File: src/rtl/uart_arb_pkg.sv
// Shared types and helpers for the UART transmit arbiter.
package uart_arb_pkg;

  // Upper bound on requesters; the round-robin search is sized for this many.
  localparam int unsigned MaxReq  = 8;
  localparam int unsigned MaxIdxW = 3;

  typedef enum logic [1:0] {
    StIdle = 2'd0,
    StSend = 2'd1,
    StWait = 2'd2
  } arb_state_e;

  // Ten bit times per frame plus a little slack before a frame is declared lost.
  function automatic int unsigned timeout_cycles(input int unsigned clocks_per_bit);
    return 10 * clocks_per_bit + 8;
  endfunction

  localparam int unsigned DefaultClocksPerBit  = 3;
  localparam int unsigned DefaultTimeoutCycles = 10 * DefaultClocksPerBit + 8;

  typedef struct packed {
    logic                 any;
    logic [MaxIdxW-1:0]   idx;
  } rr_result_t;

  // First set bit of req at or above ptr, wrapping modulo num_req.
  function automatic rr_result_t rr_search(input logic [MaxReq-1:0]  req,
                                           input logic [MaxIdxW-1:0] ptr,
                                           input int unsigned        num_req);
    rr_result_t  res;
    int unsigned cand;
    res = '0;
    for (int unsigned k = 0; k < MaxReq; k++) begin
      cand = (32'(ptr) + k) % num_req;
      if (k < num_req && !res.any && req[cand[MaxIdxW-1:0]]) begin
        res.any = 1'b1;
        res.idx = cand[MaxIdxW-1:0];
      end
    end
    return res;
  endfunction

endpackage

File: src/rtl/rr_pick.sv
// Combinational round-robin picker: request vector and start pointer in,
// winning index and any-request flag out.
module rr_pick
  import uart_arb_pkg::*;
#(
  parameter  int unsigned NumReq = 4,
  localparam int unsigned IdxW   = $clog2(NumReq)
) (
  input  logic [NumReq-1:0] req_i,
  input  logic [IdxW-1:0]   ptr_i,
  output logic [IdxW-1:0]   idx_o,
  output logic              any_o
);

  logic [MaxReq-1:0] req_ext;
  rr_result_t        res;
  logic              unused_idx_bits;

  // Widen the request vector to the helper's fixed size and search.
  always_comb begin
    req_ext              = '0;
    req_ext[NumReq-1:0]  = req_i;
    res                  = rr_search(req_ext, MaxIdxW'(ptr_i), NumReq);
  end

  assign idx_o           = res.idx[IdxW-1:0];
  assign any_o           = res.any;
  // Upper index bits are always zero for small NumReq.
  assign unused_idx_bits = ^res.idx;

endmodule

File: src/rtl/uart_tx_arbiter.sv
// Round-robin arbiter sharing one UART transmitter among NUM_REQ byte producers.
// Optional packet lock (define UART_ARB_PACKET_LOCK_EN): a byte accepted with
// req_last low keeps the grant on that requester until its last byte.
module uart_tx_arbiter
  import uart_arb_pkg::*;
#(
  parameter  int unsigned NUM_REQ        = 4,
  parameter  int unsigned CLOCKS_PER_BIT = DefaultClocksPerBit,
  parameter  int unsigned TIMEOUT_CYCLES = timeout_cycles(CLOCKS_PER_BIT),
  localparam int unsigned IdxW           = $clog2(NUM_REQ),
  localparam int unsigned CntW           = $clog2(TIMEOUT_CYCLES)
) (
  input  logic                 clock,
  input  logic                 reset_n,
  input  logic [NUM_REQ-1:0]   req_valid,
  input  logic [8*NUM_REQ-1:0] req_byte,
`ifdef UART_ARB_PACKET_LOCK_EN
  input  logic [NUM_REQ-1:0]   req_last,
  output logic                 locked,
`endif
  output logic [NUM_REQ-1:0]   req_ready,
  output logic                 uart_send,
  output logic [7:0]           uart_byte,
  input  logic                 uart_done,
  output logic [IdxW-1:0]      grant_id,
  output logic                 busy,
  output logic                 timeout_err
);

  arb_state_e           state_q, state_d;
  logic [IdxW-1:0]      rr_ptr_q, rr_ptr_d;
  logic [IdxW-1:0]      grant_q, grant_d;
  logic [7:0]           byte_q, byte_d;
  logic [NUM_REQ-1:0]   ready_q, ready_d;
  logic                 send_q, send_d;
  logic                 tout_q, tout_d;
  logic [CntW-1:0]      cnt_q, cnt_d;
`ifdef UART_ARB_PACKET_LOCK_EN
  logic                 lock_q, lock_d;
`endif

  logic [NUM_REQ-1:0]   pick_req;
  logic [IdxW-1:0]      pick_idx;
  logic                 pick_any;
  logic [7:0]           pick_byte;
  logic [IdxW-1:0]      rr_ptr_inc;

  // While locked only the locked requester may win the search.
`ifdef UART_ARB_PACKET_LOCK_EN
  assign pick_req = lock_q ? (req_valid & (NUM_REQ'(1) << grant_q)) : req_valid;
`else
  assign pick_req = req_valid;
`endif

  rr_pick #(
    .NumReq (NUM_REQ)
  ) u_rr_pick (
    .req_i (pick_req),
    .ptr_i (rr_ptr_q),
    .idx_o (pick_idx),
    .any_o (pick_any)
  );

  // Select the winning requester's byte and the pointer just past it.
  always_comb begin
    pick_byte = '0;
    for (int unsigned i = 0; i < NUM_REQ; i++) begin
      if (pick_idx == IdxW'(i)) begin
        pick_byte = req_byte[8*i +: 8];
      end
    end
    rr_ptr_inc = (pick_idx == IdxW'(NUM_REQ - 1)) ? '0 : pick_idx + 1'b1;
  end

  // Next-state logic: grant in IDLE, one-cycle send, then wait for done or timeout.
  always_comb begin
    state_d  = state_q;
    rr_ptr_d = rr_ptr_q;
    grant_d  = grant_q;
    byte_d   = byte_q;
    ready_d  = '0;
    send_d   = 1'b0;
    tout_d   = 1'b0;
    cnt_d    = cnt_q;
`ifdef UART_ARB_PACKET_LOCK_EN
    lock_d   = lock_q;
`endif

    case (state_q)
      StIdle: begin
        if (pick_any) begin
          state_d  = StSend;
          grant_d  = pick_idx;
          byte_d   = pick_byte;
          ready_d  = NUM_REQ'(1) << pick_idx;
`ifdef UART_ARB_PACKET_LOCK_EN
          // A locked grant does not move the round-robin pointer.
          if (!lock_q) begin
            rr_ptr_d = rr_ptr_inc;
          end
          lock_d   = ~req_last[pick_idx];
`else
          rr_ptr_d = rr_ptr_inc;
`endif
        end
      end
      StSend: begin
        state_d = StWait;
        send_d  = 1'b1;
        cnt_d   = '0;
      end
      StWait: begin
        cnt_d = cnt_q + 1'b1;
        // done takes priority over a timeout landing on the same cycle.
        if (uart_done) begin
          state_d = StIdle;
        end else if (cnt_q == CntW'(TIMEOUT_CYCLES - 1)) begin
          state_d = StIdle;
          tout_d  = 1'b1;
`ifdef UART_ARB_PACKET_LOCK_EN
          lock_d  = 1'b0;
`endif
        end
      end
      default: begin
        state_d = StIdle;
      end
    endcase
  end

  // State and registered outputs; reset clears everything, aborting any frame.
  always_ff @(posedge clock or negedge reset_n) begin
    if (!reset_n) begin
      state_q  <= StIdle;
      rr_ptr_q <= '0;
      grant_q  <= '0;
      byte_q   <= '0;
      ready_q  <= '0;
      send_q   <= 1'b0;
      tout_q   <= 1'b0;
      cnt_q    <= '0;
`ifdef UART_ARB_PACKET_LOCK_EN
      lock_q   <= 1'b0;
`endif
    end else begin
      state_q  <= state_d;
      rr_ptr_q <= rr_ptr_d;
      grant_q  <= grant_d;
      byte_q   <= byte_d;
      ready_q  <= ready_d;
      send_q   <= send_d;
      tout_q   <= tout_d;
      cnt_q    <= cnt_d;
`ifdef UART_ARB_PACKET_LOCK_EN
      lock_q   <= lock_d;
`endif
    end
  end

  assign req_ready   = ready_q;
  assign uart_send   = send_q;
  assign uart_byte   = byte_q;
  assign grant_id    = grant_q;
  assign busy        = (state_q != StIdle);
  assign timeout_err = tout_q;
`ifdef UART_ARB_PACKET_LOCK_EN
  assign locked      = lock_q;
`endif

  // Handshake invariants.
  a_ready_onehot: assert property (@(posedge clock) disable iff (!reset_n)
    $onehot0(req_ready));
  a_send_single: assert property (@(posedge clock) disable iff (!reset_n)
    uart_send |=> !uart_send);
  a_tout_idle: assert property (@(posedge clock) disable iff (!reset_n)
    timeout_err |-> !busy);

endmodule

File: config.mk
export PLATFORM = asap7
export DESIGN_NAME = uart_tx_arbiter
export DESIGN_NICKNAME = d
export VERILOG_FILES = /design/src/rtl/uart_arb_pkg.sv /design/src/rtl/rr_pick.sv /design/src/rtl/uart_tx_arbiter.sv
export SDC_FILE = /design/constraint.sdc
export NUM_CORES = 1
export LEC_CHECK = 0
export BUFFER_PORTS_ARGS = -buffer_cell BUFx2_ASAP7_75t_R
export CORE_MARGIN = 2.5
export CORE_UTILIZATION = 40
export CORNER = WC
export CTS_CLUSTER_DIAMETER = 25
export DETAILED_ROUTE_END_ITERATION = 10
export GPL_ROUTABILITY_DRIVEN = 1
export MAX_ROUTING_LAYER = M5
export PLACE_DENSITY = 0.65
export SETUP_SLACK_MARGIN = 40.0
export SYNTH_ARGS = -nofsm -noshare
export SYNTH_HDL_FRONTEND = slang
export SYNTH_SLANG_ARGS = --single-unit
File: constraint.sdc
# times in ps, capacitances in fF
create_clock -name clock -period 530 [get_ports clock]
set_input_delay 26.5 -clock clock [delete_from_list [all_inputs] [get_ports clock]]
set_output_delay 26.5 -clock clock [all_outputs]
set_load 1 [all_outputs]
# Word level (Yosys, flattened, before mapping)
# Index checks and enable logic that the tools add are counted.
totals:
  inputBits: 39
  out_inout_bits: 17
  reg_bits: 26
  wordCells: 66
op_classes:
  n_reduce_logical: 12
  muxes: 28
  shifts: 1
  magnitude_cmp: 4
  eq_ne: 8
  n_addsub: 5
op_table:
  columns: ["op", "count"]
  rows:
  - ["8-bit two-way mux", 4]
  - ["4-bit two-way mux", 6]
  - ["2-bit by 4-bit less-than comparator with 1-bit output, second input constant", 4]
  - ["6-bit one-hot mux with 2 select lines", 1]
  - ["1-bit binary-select mux with 2-bit select", 4]
  - ["1-bit two-way mux", 8]
  - ["2-bit two-way mux", 4]
  - ["6-bit by 1-bit adder with 6-bit output, second input constant", 1]
  - ["2-bit == test, second input constant", 3]
  - ["6-bit == test, second input constant", 1]
  - ["2-bit one-hot mux with 3 select lines", 1]
  - ["2-bit by 1-bit adder with 2-bit output, second input constant", 2]
  - ["2-bit adder, second input constant", 2]
  - ["2-bit by 1-bit == test with 1-bit output, second input constant", 2]
  - ["2-bit zero test", 2]
  - ["2-bit AND reduction", 2]
  - ["2-bit nonzero test", 2]
  - ["1-bit by 2-bit << shifter with 4-bit output, first input constant", 1]
  - ["1-bit logical AND", 3]
  - ["1-bit zero test", 3]
  - ["3-bit inequality test, second input constant", 1]
  - ["2-bit by 1-bit inequality test with 1-bit output, second input constant", 1]

# Logic depth before layout (Yosys ltp)
# Gate-level depths: netlist of run 1.
depth:
  ltp_word: 17
  depth_mapped: 8
  mapped_depth_nobuf: 5

# Modules after synthesis
# A second synthesis of run 1 with hierarchy kept.
unflattened:
  hier_cells: 168
  hier_area_um2: 22.176
by_module_without_submodules:
  columns: ["module", "instances", "area_each_um2", "cells_per_inst", "seq_area_each_um2"]
  rows:
  - ["uart_tx_arbiter", 1, 20.966, 155, 9.856]
  - ["rr_pick", 1, 1.210, 13, 0.000]

# Worst setup path after synthesis of run 1
# No wires, ideal clock.
synth_timing:
  path_kind: "reg-to-reg"
  start: "register rr_ptr_q[1]"
  end: "register ready_q[2] (netlist: req_ready[2])"
  n_path_buf: 3
  setup_ps: 34.2
  path_slack_ps: 104.6
  required_time_ps: 495.8
  stages_incl_launch_ff: 9
  period_less_slack_ps: 425.4
  arrival_time_ps: 391.1
  cell_sequence: "DFFASRHQNx1 BUFx6f AND3x1 AO221x1 BUFx6f OR3x2 BUFx6f OR3x1 INVx1"
synth_via:
  elab_chain_cells: 15
  elab_cells_between_ends: 24
  classes_between: "3 x add/sub; 1 x shift; 14 x mux; 6 x reduce/logical"
synth_lines:
  columns: ["element", "line", "text"]
  rows:
  - ["start, declared", "uart_tx_arbiter.sv:31", "logic [IdxW-1:0] rr_ptr_q, rr_ptr_d;"]
  - ["start signal, assigned", "uart_tx_arbiter.sv:147", "rr_ptr_q <= rr_ptr_d;"]
  - ["branches (longest 11 deep; another with 2-bit by 1-bit adder with 2-bit output)", null, null]
  - ["4-bit two-way mux (*)", "uart_arb_pkg.sv:36", "if (k < num_req && !res.any && req[cand[MaxIdxW-1:0]]) begin"]
  - ["1-bit by 2-bit << shifter with 4-bit output", "uart_tx_arbiter.sv:95", "ready_d = NUM_REQ'(1) << pick_idx;"]
  - ["4-bit two-way mux (*)", "uart_tx_arbiter.sv:91", "if (pick_any) begin"]
  - ["4-bit two-way mux (*)", "uart_tx_arbiter.sv:89", "case (state_q)"]
  - ["via ready_d[2]", "uart_tx_arbiter.sv:34", "logic [NUM_REQ-1:0] ready_q, ready_d;"]
  - ["end signal, assigned", "uart_tx_arbiter.sv:150", "ready_q <= ready_d;"]
  - ["end, declared", "uart_tx_arbiter.sv:34", null]
# Mark *: on every way through the listed nets, which the timed path passes. The select of a mux whose other input is x is not followed.
# A chain may end at the register's enable or synchronous reset.

# Worst setup path in the final report of run 1
layout_timing:
  start: "register rr_ptr_q[1]"
  end: "register byte_q[6] (netlist: uart_byte[6])"
layout_via:
  elab_chain_cells: 17
  elab_cells_between_ends: 30
  classes_between: "3 x add/sub; 3 x eq/ne; 16 x mux; 8 x reduce/logical"
layout_lines:
  columns: ["element", "line", "text"]
  rows:
  - ["branches (longest 11 deep; another with 2-bit by 1-bit adder with 2-bit output)", null, null]
  - ["4-bit two-way mux (*)", "uart_arb_pkg.sv:36", null]
  - ["2-bit zero test", "uart_tx_arbiter.sv:68", "if (pick_idx == IdxW'(i)) begin"]
  - ["8-bit two-way mux (4 in series)", "uart_tx_arbiter.sv:68", null]
  - ["end signal, assigned", "uart_tx_arbiter.sv:149", "byte_q <= byte_d;"]
  - ["end, declared", "uart_tx_arbiter.sv:33", "logic [7:0] byte_q, byte_d;"]
# Every way passes the cells marked *. The select of a mux whose other input is x is not followed.

==> flow_summary.json, run 1 <==
{
  "first_global_vias": 1769,
  "numClockSinks": 26,
  "cellLeakagePower_uw": 0.278,
  "drtIter0Drc": 97,
  "multi_input_area_um2": 12.1,
  "rsz0062_at_grt": "false",
  "ys_warn_count": 1,
  "drtAntennaViolNets": 0,
  "drc": 0,
  "layout-drive-gt1-share_pct": 41.1,
  "clock-root-buffer": "BUFx2",
  "viasPerCell": 6.33,
  "ys_seq_area_share_pct": 39.4,
  "dieArea_um2": 167,
  "clkSlewWorstSetupHoldPaths_ps": 63,
  "regArea_um2": 9.86,
  "drv_cap": 0,
  "critPathRequiredTime_ps": 584,
  "die_h_um": 12.9,
  "ctsResizeCount": 0,
  "holdWs_ps": 5.65,
  "route.final.wire_length_um": 591,
  "vias": 2020,
  "area_growth_pct": 24.6,
  "synth_cells": 188,
  "start_kind": "flop",
  "cts_tree": "built",
  "worst_pin_slew_ps": 171,
  "setup_viol": 0,
  "finalClockSkew_ps": 8.23,
  "gp_congestion": 0.571,
  "post-route-min-period_ps": 443,
  "synth_comb_area_leader": "compound AO/OA/AOI/OAI gates",
  "cp-end-kind": "flop",
  "final_nets": 304,
  "synth_compound_area_share_pct": 33.5,
  "finalSetupTns_ps": 0,
  "gr-usage-all-layers_pct": 5.46,
  "layout_common_cells": "BUFx2, INVx1, DFFASRHQNx1, TIEHIx1, OA211x2",
  "hp-class": "in2reg",
  "start_util_pct": 42.3,
  "grt_pass1_wl_um": 901,
  "period_share_pct": 83.6,
  "ff2ff_path_depth": 5,
  "worstHoldStart": "req_byte[10]",
  "die_x_um": 12.9,
  "cts_htree_levels": 1,
  "n_antenna_cell": 0,
  "portBuffers": 55,
  "fin_area_um2": 31.2,
  "avgSynthCellArea_um2": 0.133,
  "cts_made_buffers": 3,
  "clk_path_buf_depth": 2,
  "endpoint": "uart_byte[6]",
  "yosysUniqueCellTypes": 25,
  "drt-wirelength-per-cell_um": 1.85,
  "fin_util_pct": 52.7,
  "critPathArrivalTime_ps": 498,
  "drv_slew": 0,
  "boundaryPins": 56,
  "layout_commonest_cell": "BUFx2",
  "grt-ovfl-total": 0,
  "crit_fanout": 14,
  "rows": 28,
  "syn_area_um2": 25.0,
  "r2r-end": "uart_byte[6]",
  "core_um2": 59.2,
  "dp_cells": 311,
  "dpl_cell_area_um2": 30.6,
  "ir_drop_v": 0.00166,
  "crit_path_start": "rr_ptr_q[1]",
  "max_freq_mhz": 2260,
  "path_class": "reg2reg",
  "powerDensity_nw_per_um2": 7150,
  "hold_viol_final": 0,
  "dr.pass1.iters": 3,
  "synth_xor_area_share_pct": 1.28,
  "ff2ff_setup_slack_ps": 87,
  "fillers": 342,
  "synthAdderAreaFrac_pct": 0,
  "synthSimpleGateAreaFrac_pct": 13.5,
  "r2r-start": "rr_ptr_q[1]",
  "maxSlewHeadroom_pct": 46.5,
  "grt_max_degree": 27,
  "dpl.hpwl_um": 481,
  "final_cells": 319,
  "clk_latency_ps": 73,
  "status": "complete, no violations",
  "synth-seq-cells": 26
}
==> through the flow <==
stage	worst slack [ps]	power, µW
global placement	96.5	208
finish	86.8	223
global route	71.1	235
detailed placement	91.1	208
floorplan	105	186
CTS	88.7	225
==> worst min path at each step <==
| stage | end | slack [ps] | cells past startpoint |
|---|---|---|---|
| 2_1_floorplan | cnt_q[0] | -2 | 0 |
| 3_3_place_gp | timeout_err | 63 | 3 |
| 3_5_place_dp | timeout_err | 63 | 3 |
| 4_1_cts | uart_byte[6] | 5 | 3 |
| 5_1_grt | uart_byte[0] | 1 | 3 |
| 6_report | uart_byte[2] | 6 | 3 |
==> per-layer routing <==
metal | up-vias | global-route usage [%] | routed length [µm]
M4 | 51 | 2.16 | 79
M2 | 1057 | 8.82 | 208
M6 | 0 | - | 0
M3 | 123 | 6.63 | 226
M7 | - | - | 0
M5 | 0 | 3.37 | 78
M1 | 789 | - | -
==> power breakdown <==
group	switching [µW]	internal [µW]
clock	12.3	4.61
combinational	62.5	64.5
sequential	14.1	64.9
==> area by class of cell <==
| class | instances | share of cell area [%] |
|---|---|---|
| clock buffer | 3 | 0.701 |
| inverter | 38 | 5.33 |
| tie | 26 | 3.65 |
| tap | 56 | 5.24 |
| timing repair buffer | 63 | 14.7 |
| sequential | 26 | 31.6 |
| multi-input combinational | 107 | 38.8 |
==> synthesized netlist by cell type, drive strengths merged <==
cell type  count  area share, %
AND2           5            1.7
AND3           8            2.8
AND4           1           0.41
AO21          19            6.6
AO221          8            4.7
AO32           3            1.4
AOI21          2           0.93
AOI221         1           0.82
BUF           16            5.5
DFFASRHQN     26             39
INV           38            6.6
NAND2          7            2.4
NAND3          1           0.64
NOR2           2           0.70
OA21           3            1.2
OA211         25             12
OA31           6            5.2
OAI21          2           0.93
OR3            5            1.8
OR4            5            2.0
OR5            2           0.93
TIEHI          1           0.17
XNOR2          2            1.3
==> sequential cells by signal, summed over array words and instances (netlist names) <==
signal / flops
req_ready: 4
state_q: 2
cnt_q: 6
uart_send: 1
timeout_err: 1
rr_ptr_q: 2
uart_byte: 8
grant_id: 2
==> worst max-delay path, stage by stage, from the launching register on <==
cell and delay, ps:
DFFASRHQNx1 155, INVx1 28, AND4x1 86, OR3x2 72, AO21x1 41, AO221x1 39
==> cell families (layout without fill, tap and decap cells) <==
group | Yosys count | in the layout
xor+xnor | 2 | 2
other cells | 1 | 26
compound gates | 69 | 69
simple gates | 36 | 36
flops | 26 | 26
buf+inv | 54 | 104
==> repair_timing <==
action,CTS,global route
setup buffers,0,0
hold buffers,5,0
endpoints found under the hold margin,29,0
endpoints found under the setup margin,0,0
Note: power is estimated with default switching activity, not from simulation.
==> run 2: changes to the inputs <==
==> constraint.sdc (replaced) <==
# times in ps, capacitances in fF
create_clock -name clock -period 465 [get_ports clock]
set_input_delay 23.25 -clock clock [delete_from_list [all_inputs] [get_ports clock]]
set_output_delay 23.25 -clock clock [all_outputs]
set_load 1 [all_outputs]
==> flow_summary.json, run 2 (synthesis gave the netlist of run 1 again) <==
{
  "grt_max_degree": 27,
  "ir_drop_v": 0.00243,
  "finalSetupTns_ps": 0,
  "boundaryPins": 56,
  "vias": 2197,
  "dieArea_um2": 167,
  "clock-root-buffer": "BUFx2",
  "crit_fanout": 14,
  "period_share_pct": 88.9,
  "cellLeakagePower_uw": 0.300,
  "ff2ff_setup_slack_ps": 51,
  "numClockSinks": 26,
  "grt_pass1_wl_um": 985,
  "drv_cap": 0,
  "drv_slew": 0,
  "gp_congestion": 0.545,
  "r2r-start": "rr_ptr_q[1]",
  "crit_path_start": "rr_ptr_q[1]",
  "largest_reg_flops": 8,
  "dp_cells": 317,
  "clkSlewWorstSetupHoldPaths_ps": 70,
  "r2r-end": "rr_ptr_q[1]",
  "worst_pin_slew_ps": 180,
  "powerDensity_nw_per_um2": 8260,
  "clk_path_buf_depth": 2,
  "setup_viol": 0,
  "hold_viol_final": 0,
  "wl_m2_um": 208,
  "maxSlewHeadroom_pct": 43.7,
  "finalClockSkew_ps": 7.65,
  "p_comb_share_pct": 60.8,
  "hp-class": "in2reg",
  "start_kind": "flop",
  "critPathRequiredTime_ps": 524,
  "start_util_pct": 42.3,
  "cts_tree": "built",
  "n_antenna_cell": 0,
  "total_power_uw": 269,
  "portBuffers": 55,
  "final_cells": 336,
  "die_x_um": 12.9,
  "cts_htree_levels": 1,
  "layout_common_cells": "BUFx2, INVx1, DFFASRHQNx1, TIEHIx1, OA211x2",
  "die_h_um": 12.9,
  "dr.pass1.iters": 4,
  "core_um2": 59.2,
  "layout-drive-gt1-share_pct": 45.0,
  "pwr-share-clk_pct": 8.2,
  "path_class": "reg2reg",
  "layout_commonest_cell": "BUFx2",
  "route.final.wire_length_um": 646,
  "cp-end-kind": "flop",
  "p_int_uw": 161,
  "critPathArrivalTime_ps": 473,
  "ff2ff_path_depth": 6,
  "drc": 0,
  "post-route-min-period_ps": 414,
  "rsz0062_at_grt": "false",
  "status": "complete, no violations",
  "clk_latency_ps": 76,
  "grt-ovfl-total": 0,
  "power_frac_seq_pct": 31.0,
  "m3_wirelength_um": 262,
  "first_global_vias": 1936,
  "dr_wl_m4_um": 107,
  "area_growth_pct": 30.2,
  "drt-wirelength-per-cell_um": 1.92,
  "viasPerCell": 6.54,
  "drtAntennaViolNets": 0,
  "max_freq_mhz": 2420,
  "p_switching_uw": 108,
  "final_nets": 320,
  "p_sw_share_pct": 40.0,
  "endpoint": "rr_ptr_q[1]",
  "fillers": 338,
  "dpl.hpwl_um": 519,
  "drtIter0Drc": 75,
  "cts_made_buffers": 3,
  "rows": 28,
  "gr-usage-all-layers_pct": 5.91
}
==> run 2: changes by cell type in the layout (fill, tap and decap cells not counted), sizes merged <==
cell	delta
BUF	+16
INV	+1
==> run 2: through the flow <==
step                setup slack, ps  cell area, µm²  util (%)  hold slack, ps
global placement               39.7            31.1      52.5            60.7
CTS                            47.0            32.2      54.4           0.712
finish                         51.5            32.6      55.0            5.99
global route                   40.7            32.6      55.0           0.991
detailed placement             40.6            31.1      52.5            60.1
floorplan                      43.0            26.1         -           -5.00
==> run 2: layout make-up <==
type                       instances  area (µm²)  share of cell area, %
inverter                          38        1.66                   5.10
sequential                        26        9.86                   30.2
tap                               56        1.63                   5.01
timing repair buffer              79        5.86                   18.0
multi-input combinational        107        12.1                   37.3
tie                               26        1.14                   3.49
clock buffer                       3       0.219                  0.671
clock inverter                     1      0.0729                  0.224
==> run 2: worst min-delay path by stage <==
stage                startpoint  slack (ps)  cells past startpoint           end
floorplan               reset_n          -5                      0      cnt_q[0]
detailed placement    uart_done          60                      3   timeout_err
CTS                 req_byte[1]         0.7                      3  uart_byte[1]
global placement      uart_done          61                      3   timeout_err
finish              req_byte[2]           6                      3  uart_byte[2]
global route        req_byte[2]           1                      3  uart_byte[2]
==> run 2: repair_timing <==
action / in CTS / in global routing
pin swaps: 0 / 0
setup endpoints to repair: 9 / 5
hold buffers: 10 / 3
resized for setup: 0 / 2
setup buffers: 1 / 1
hold endpoints to repair: 33 / 3
==> run 2: per-layer routing <==
metal | track usage (%) | vias up | part of all wire, %
M7 | - | - | 0
M6 | - | 0 | 0
M5 | 2.90 | 0 | 11
M4 | 2.01 | 48 | 17
M3 | 7.61 | 187 | 41
M2 | 9.96 | 1140 | 32
M1 | - | 822 | -
==> run 2: critical path, stage by stage (launching register included) <==
cell	delay [ps]
DFFASRHQNx1	108
BUFx6f	40
AND3x1	27
AO221x1	51
OR3x2	83
XNOR2x2	55
OA21x2	30
==> run 2: power groups by stage <==
stage               clock (µW)  sequential, µW  combinational (µW)
floorplan                    0            84.2                 127
global placement             0            87.0                 156
detailed placement           0            87.5                 156
CTS                       22.4            83.8                 162
global route              23.9            84.9                 174
finish                    22.1            83.6                 164
==> run 3: changes to the inputs <==
--- a/config.mk
+++ b/config.mk
@@ -5,6 +5,7 @@
 export SDC_FILE = /design/constraint.sdc
 export NUM_CORES = 1
 export LEC_CHECK = 0
+export ABC_AREA = 1
 export BUFFER_PORTS_ARGS = -buffer_cell BUFx2_ASAP7_75t_R
 export CORE_MARGIN = 2.5
 export CORE_UTILIZATION = 40
@@ -13,8 +14,9 @@
 export DETAILED_ROUTE_END_ITERATION = 10
 export GPL_ROUTABILITY_DRIVEN = 1
 export MAX_ROUTING_LAYER = M5
-export PLACE_DENSITY = 0.65
+export PLACE_DENSITY = 0.64
 export SETUP_SLACK_MARGIN = 40.0
+export SLEW_MARGIN = 20
 export SYNTH_ARGS = -nofsm -noshare
 export SYNTH_HDL_FRONTEND = slang
 export SYNTH_SLANG_ARGS = --single-unit
==> flow_summary.json, run 3 <==
{
  "status": "finished with violations",
  "violations": "setup timing",
  "grt-ovfl-total": 0,
  "worst_pin_slew_ps": 170,
  "layout_common_cells": "BUFx2, INVx1, NOR2x1",
  "cts_tree": "built",
  "yosysUniqueCellTypes": 28,
  "synth_top_area_share_pct": 32.5,
  "setup_viol": 16,
  "core_um2": 72.3,
  "clock-root-buffer": "BUFx2",
  "critPathRequiredTime_ps": 515,
  "wl_m2_um": 233,
  "cts_made_buffers": 3,
  "layout-drive-gt1-share_pct": 43.7,
  "drv_slew": 0,
  "start_util_pct": 42.0,
  "route.final.wire_length_um": 694,
  "async_reset_ff_share_pct": 100,
  "maxSlewHeadroom_pct": 46.8,
  "ff2ff_setup_slack_ps": -64,
  "crit_fanout": 6,
  "period_share_pct": 114,
  "vias": 2459,
  "dpl.hpwl_um": 577,
  "rows": 31,
  "post-route-min-period_ps": 529,
  "hold_end": "uart_byte[6]",
  "syn_area_um2": 30.3,
  "ys_seq_area_share_pct": 32.5,
  "cp-end-kind": "flop",
  "ys_top_cells_by_count": "INVx1, NOR2x1, DFFASRHQNx1",
  "layout_commonest_cell": "BUFx2",
  "final_nets": 436,
  "cts_htree_levels": 1,
  "min_path_cells": 5,
  "avgSynthCellArea_um2": 0.125,
  "clkSlewWorstSetupHoldPaths_ps": 70,
  "n_antenna_cell": 0,
  "drc": 0,
  "dr_wl_m4_um": 52,
  "r2r-end": "uart_byte[1]",
  "portBuffers": 55,
  "synth_area_leader_cell": "DFFASRHQNx1",
  "hp-class": "in2reg",
  "synth_flop_cell": "DFFASRHQNx1",
  "dp_cells": 414,
  "setup_ws_ps": -64.1,
  "fin_area_um2": 44.2,
  "dpl_cell_area_um2": 40.3,
  "gp_congestion": 0.588,
  "die_h_um": 13.7,
  "finalClockSkew_ps": 7.66,
  "final_cells": 458,
  "m3_wirelength_um": 334,
  "numClockSinks": 26,
  "largest_reg_flops": 8,
  "clk_path_buf_depth": 2,
  "drtAntennaViolNets": 0,
  "gr-usage-all-layers_pct": 5.77,
  "synth_cells": 242,
  "first_global_vias": 2426,
  "drtIter0Drc": 56,
  "drv_cap": 0,
  "viasPerCell": 5.37,
  "dieArea_um2": 188,
  "clk_latency_ps": 76,
  "critPathArrivalTime_ps": 579,
  "drt-wirelength-per-cell_um": 1.52,
  "area_growth_pct": 45.8,
  "max_freq_mhz": 1890,
  "worstHoldStart": "req_byte[6]",
  "ys_warn_count": 1,
  "boundaryPins": 56,
  "ff2ff_path_depth": 14,
  "netlist_top_cells_area": "DFFASRHQNx1, NOR2x1, AOI21x1, NOR3x1, INVx1",
  "synth_most_common_cell": "INVx1",
  "rsz0062_at_grt": "true",
  "r2r-start": "rr_ptr_q[0]",
  "path_class": "reg2reg",
  "synth-seq-cells": 26,
  "grt_max_degree": 27,
  "grt_pass1_wl_um": 1120,
  "start_kind": "flop",
  "hold_viol_final": 0,
  "dr.pass1.iters": 4,
  "die_x_um": 13.7
}
-- run 3: changes by cell type in the layout (fill, tap and decap cells not counted), moves of 8 or more --
| cell | delta |
|---|---|
| NOR3x1 | +14 |
| INVx1 | +11 |
| NAND2x2 | +11 |
| AO21x1 | -12 |
| AOI21x1 | +18 |
| OA211x2 | -25 |
| BUFx3 | +12 |
| AO221x1 | -8 |
| NOR2x1 | +30 |
| BUFx2 | +25 |
| BUFx6f | +15 |
| NAND3x1 | +9 |
| OAI21x1 | +9 |
-- run 3: stage by stage --
stage	utilization [%]	setup TNS [ps]	hold slack, ps	setup WS, ps
finish	61.2	-768	1.83	-64.1
global route	61.2	-1102	1.60	-86.6
CTS	60.1	-673	0.213	-60.6
detailed placement	55.7	-644	61.7	-55.1
global placement	55.7	-565	60.9	-49.5
floorplan	-	-678	-5.00	-68.9
-- run 3: cell families after synthesis --
kind of cell              Yosys count  share of synthesized area (%)
and+or+nand+nor                   107                           38.6
DFF                                26                           32.5
buffers and inverters              59                           10.4
other                               1                          0.144
xor gates and xnor gates            2                           1.11
AOI/OAI and AO/OA                  47                           17.3
-- run 3: final cells by class --
| cell class | count | area [µm²] |
|---|---|---|
| repair buffers | 131 | 10.9 |
| clock inverters | 1 | 0.0729 |
| clock buffers | 3 | 0.219 |
| fillers | 415 | 28.1 |
| tie cells | 26 | 1.14 |
| inverters | 53 | 2.41 |
| flip-flops and latches | 26 | 9.86 |
| multi-input cells | 156 | 17.8 |
| well taps | 62 | 1.81 |
-- run 3: worst max-delay path by stage --
stage,cells past startpoint,slack [ps],startpoint,endpoint
final,14,-64,rr_ptr_q[0],uart_byte[1]
after global routing,14,-87,rr_ptr_q[0],uart_byte[1]
after CTS,14,-61,rr_ptr_q[0],uart_byte[4]
after detailed placement,13,-55,rr_ptr_q[0],uart_byte[4]
after global placement,13,-50,rr_ptr_q[0],uart_byte[4]
after floorplan,12,-69,rr_ptr_q[0],uart_byte[3]
-- run 3: what timing repair did --
| action | 4_1_cts | 5_1_grt |
|---|---|---|
| pin swaps | 2 | 0 |
| endpoints found under the setup margin | 16 | 16 |
| setup buffers | 3 | 5 |
| gates resized for setup | 10 | 5 |
| cloned | 0 | 1 |
| hold endpoints to repair | 36 | 0 |
| hold buffers | 31 | 0 |
-- run 3: critical path: stages (launching register included) --
cell and delay, ps:
DFFASRHQNx1 115, BUFx3 45, BUFx3 32, NAND2x2 25
AOI21x1 26, BUFx6f 34, NOR2x2 22, AOI21x1 23
INVx1 21, OAI21x1 23, BUFx6f 36, BUFx3 29
NOR3x1 25, NOR3x1 26, AOI21x1 20
-- run 3: layer usage --
metal  vias to the layer above  track usage (%)  part of all wire (%)
M1                        1035                -                     -
M2                        1256             8.54                    34
M3                         110             8.96                    48
M4                          58             1.11                   7.5
M5                           0             3.00                    11
M6                           0                -                     0
M7                           -                -                     0
Power of run 3 is not shown: default switching activity piles up to over one toggle a cycle in this logic, so the estimate is an artifact.
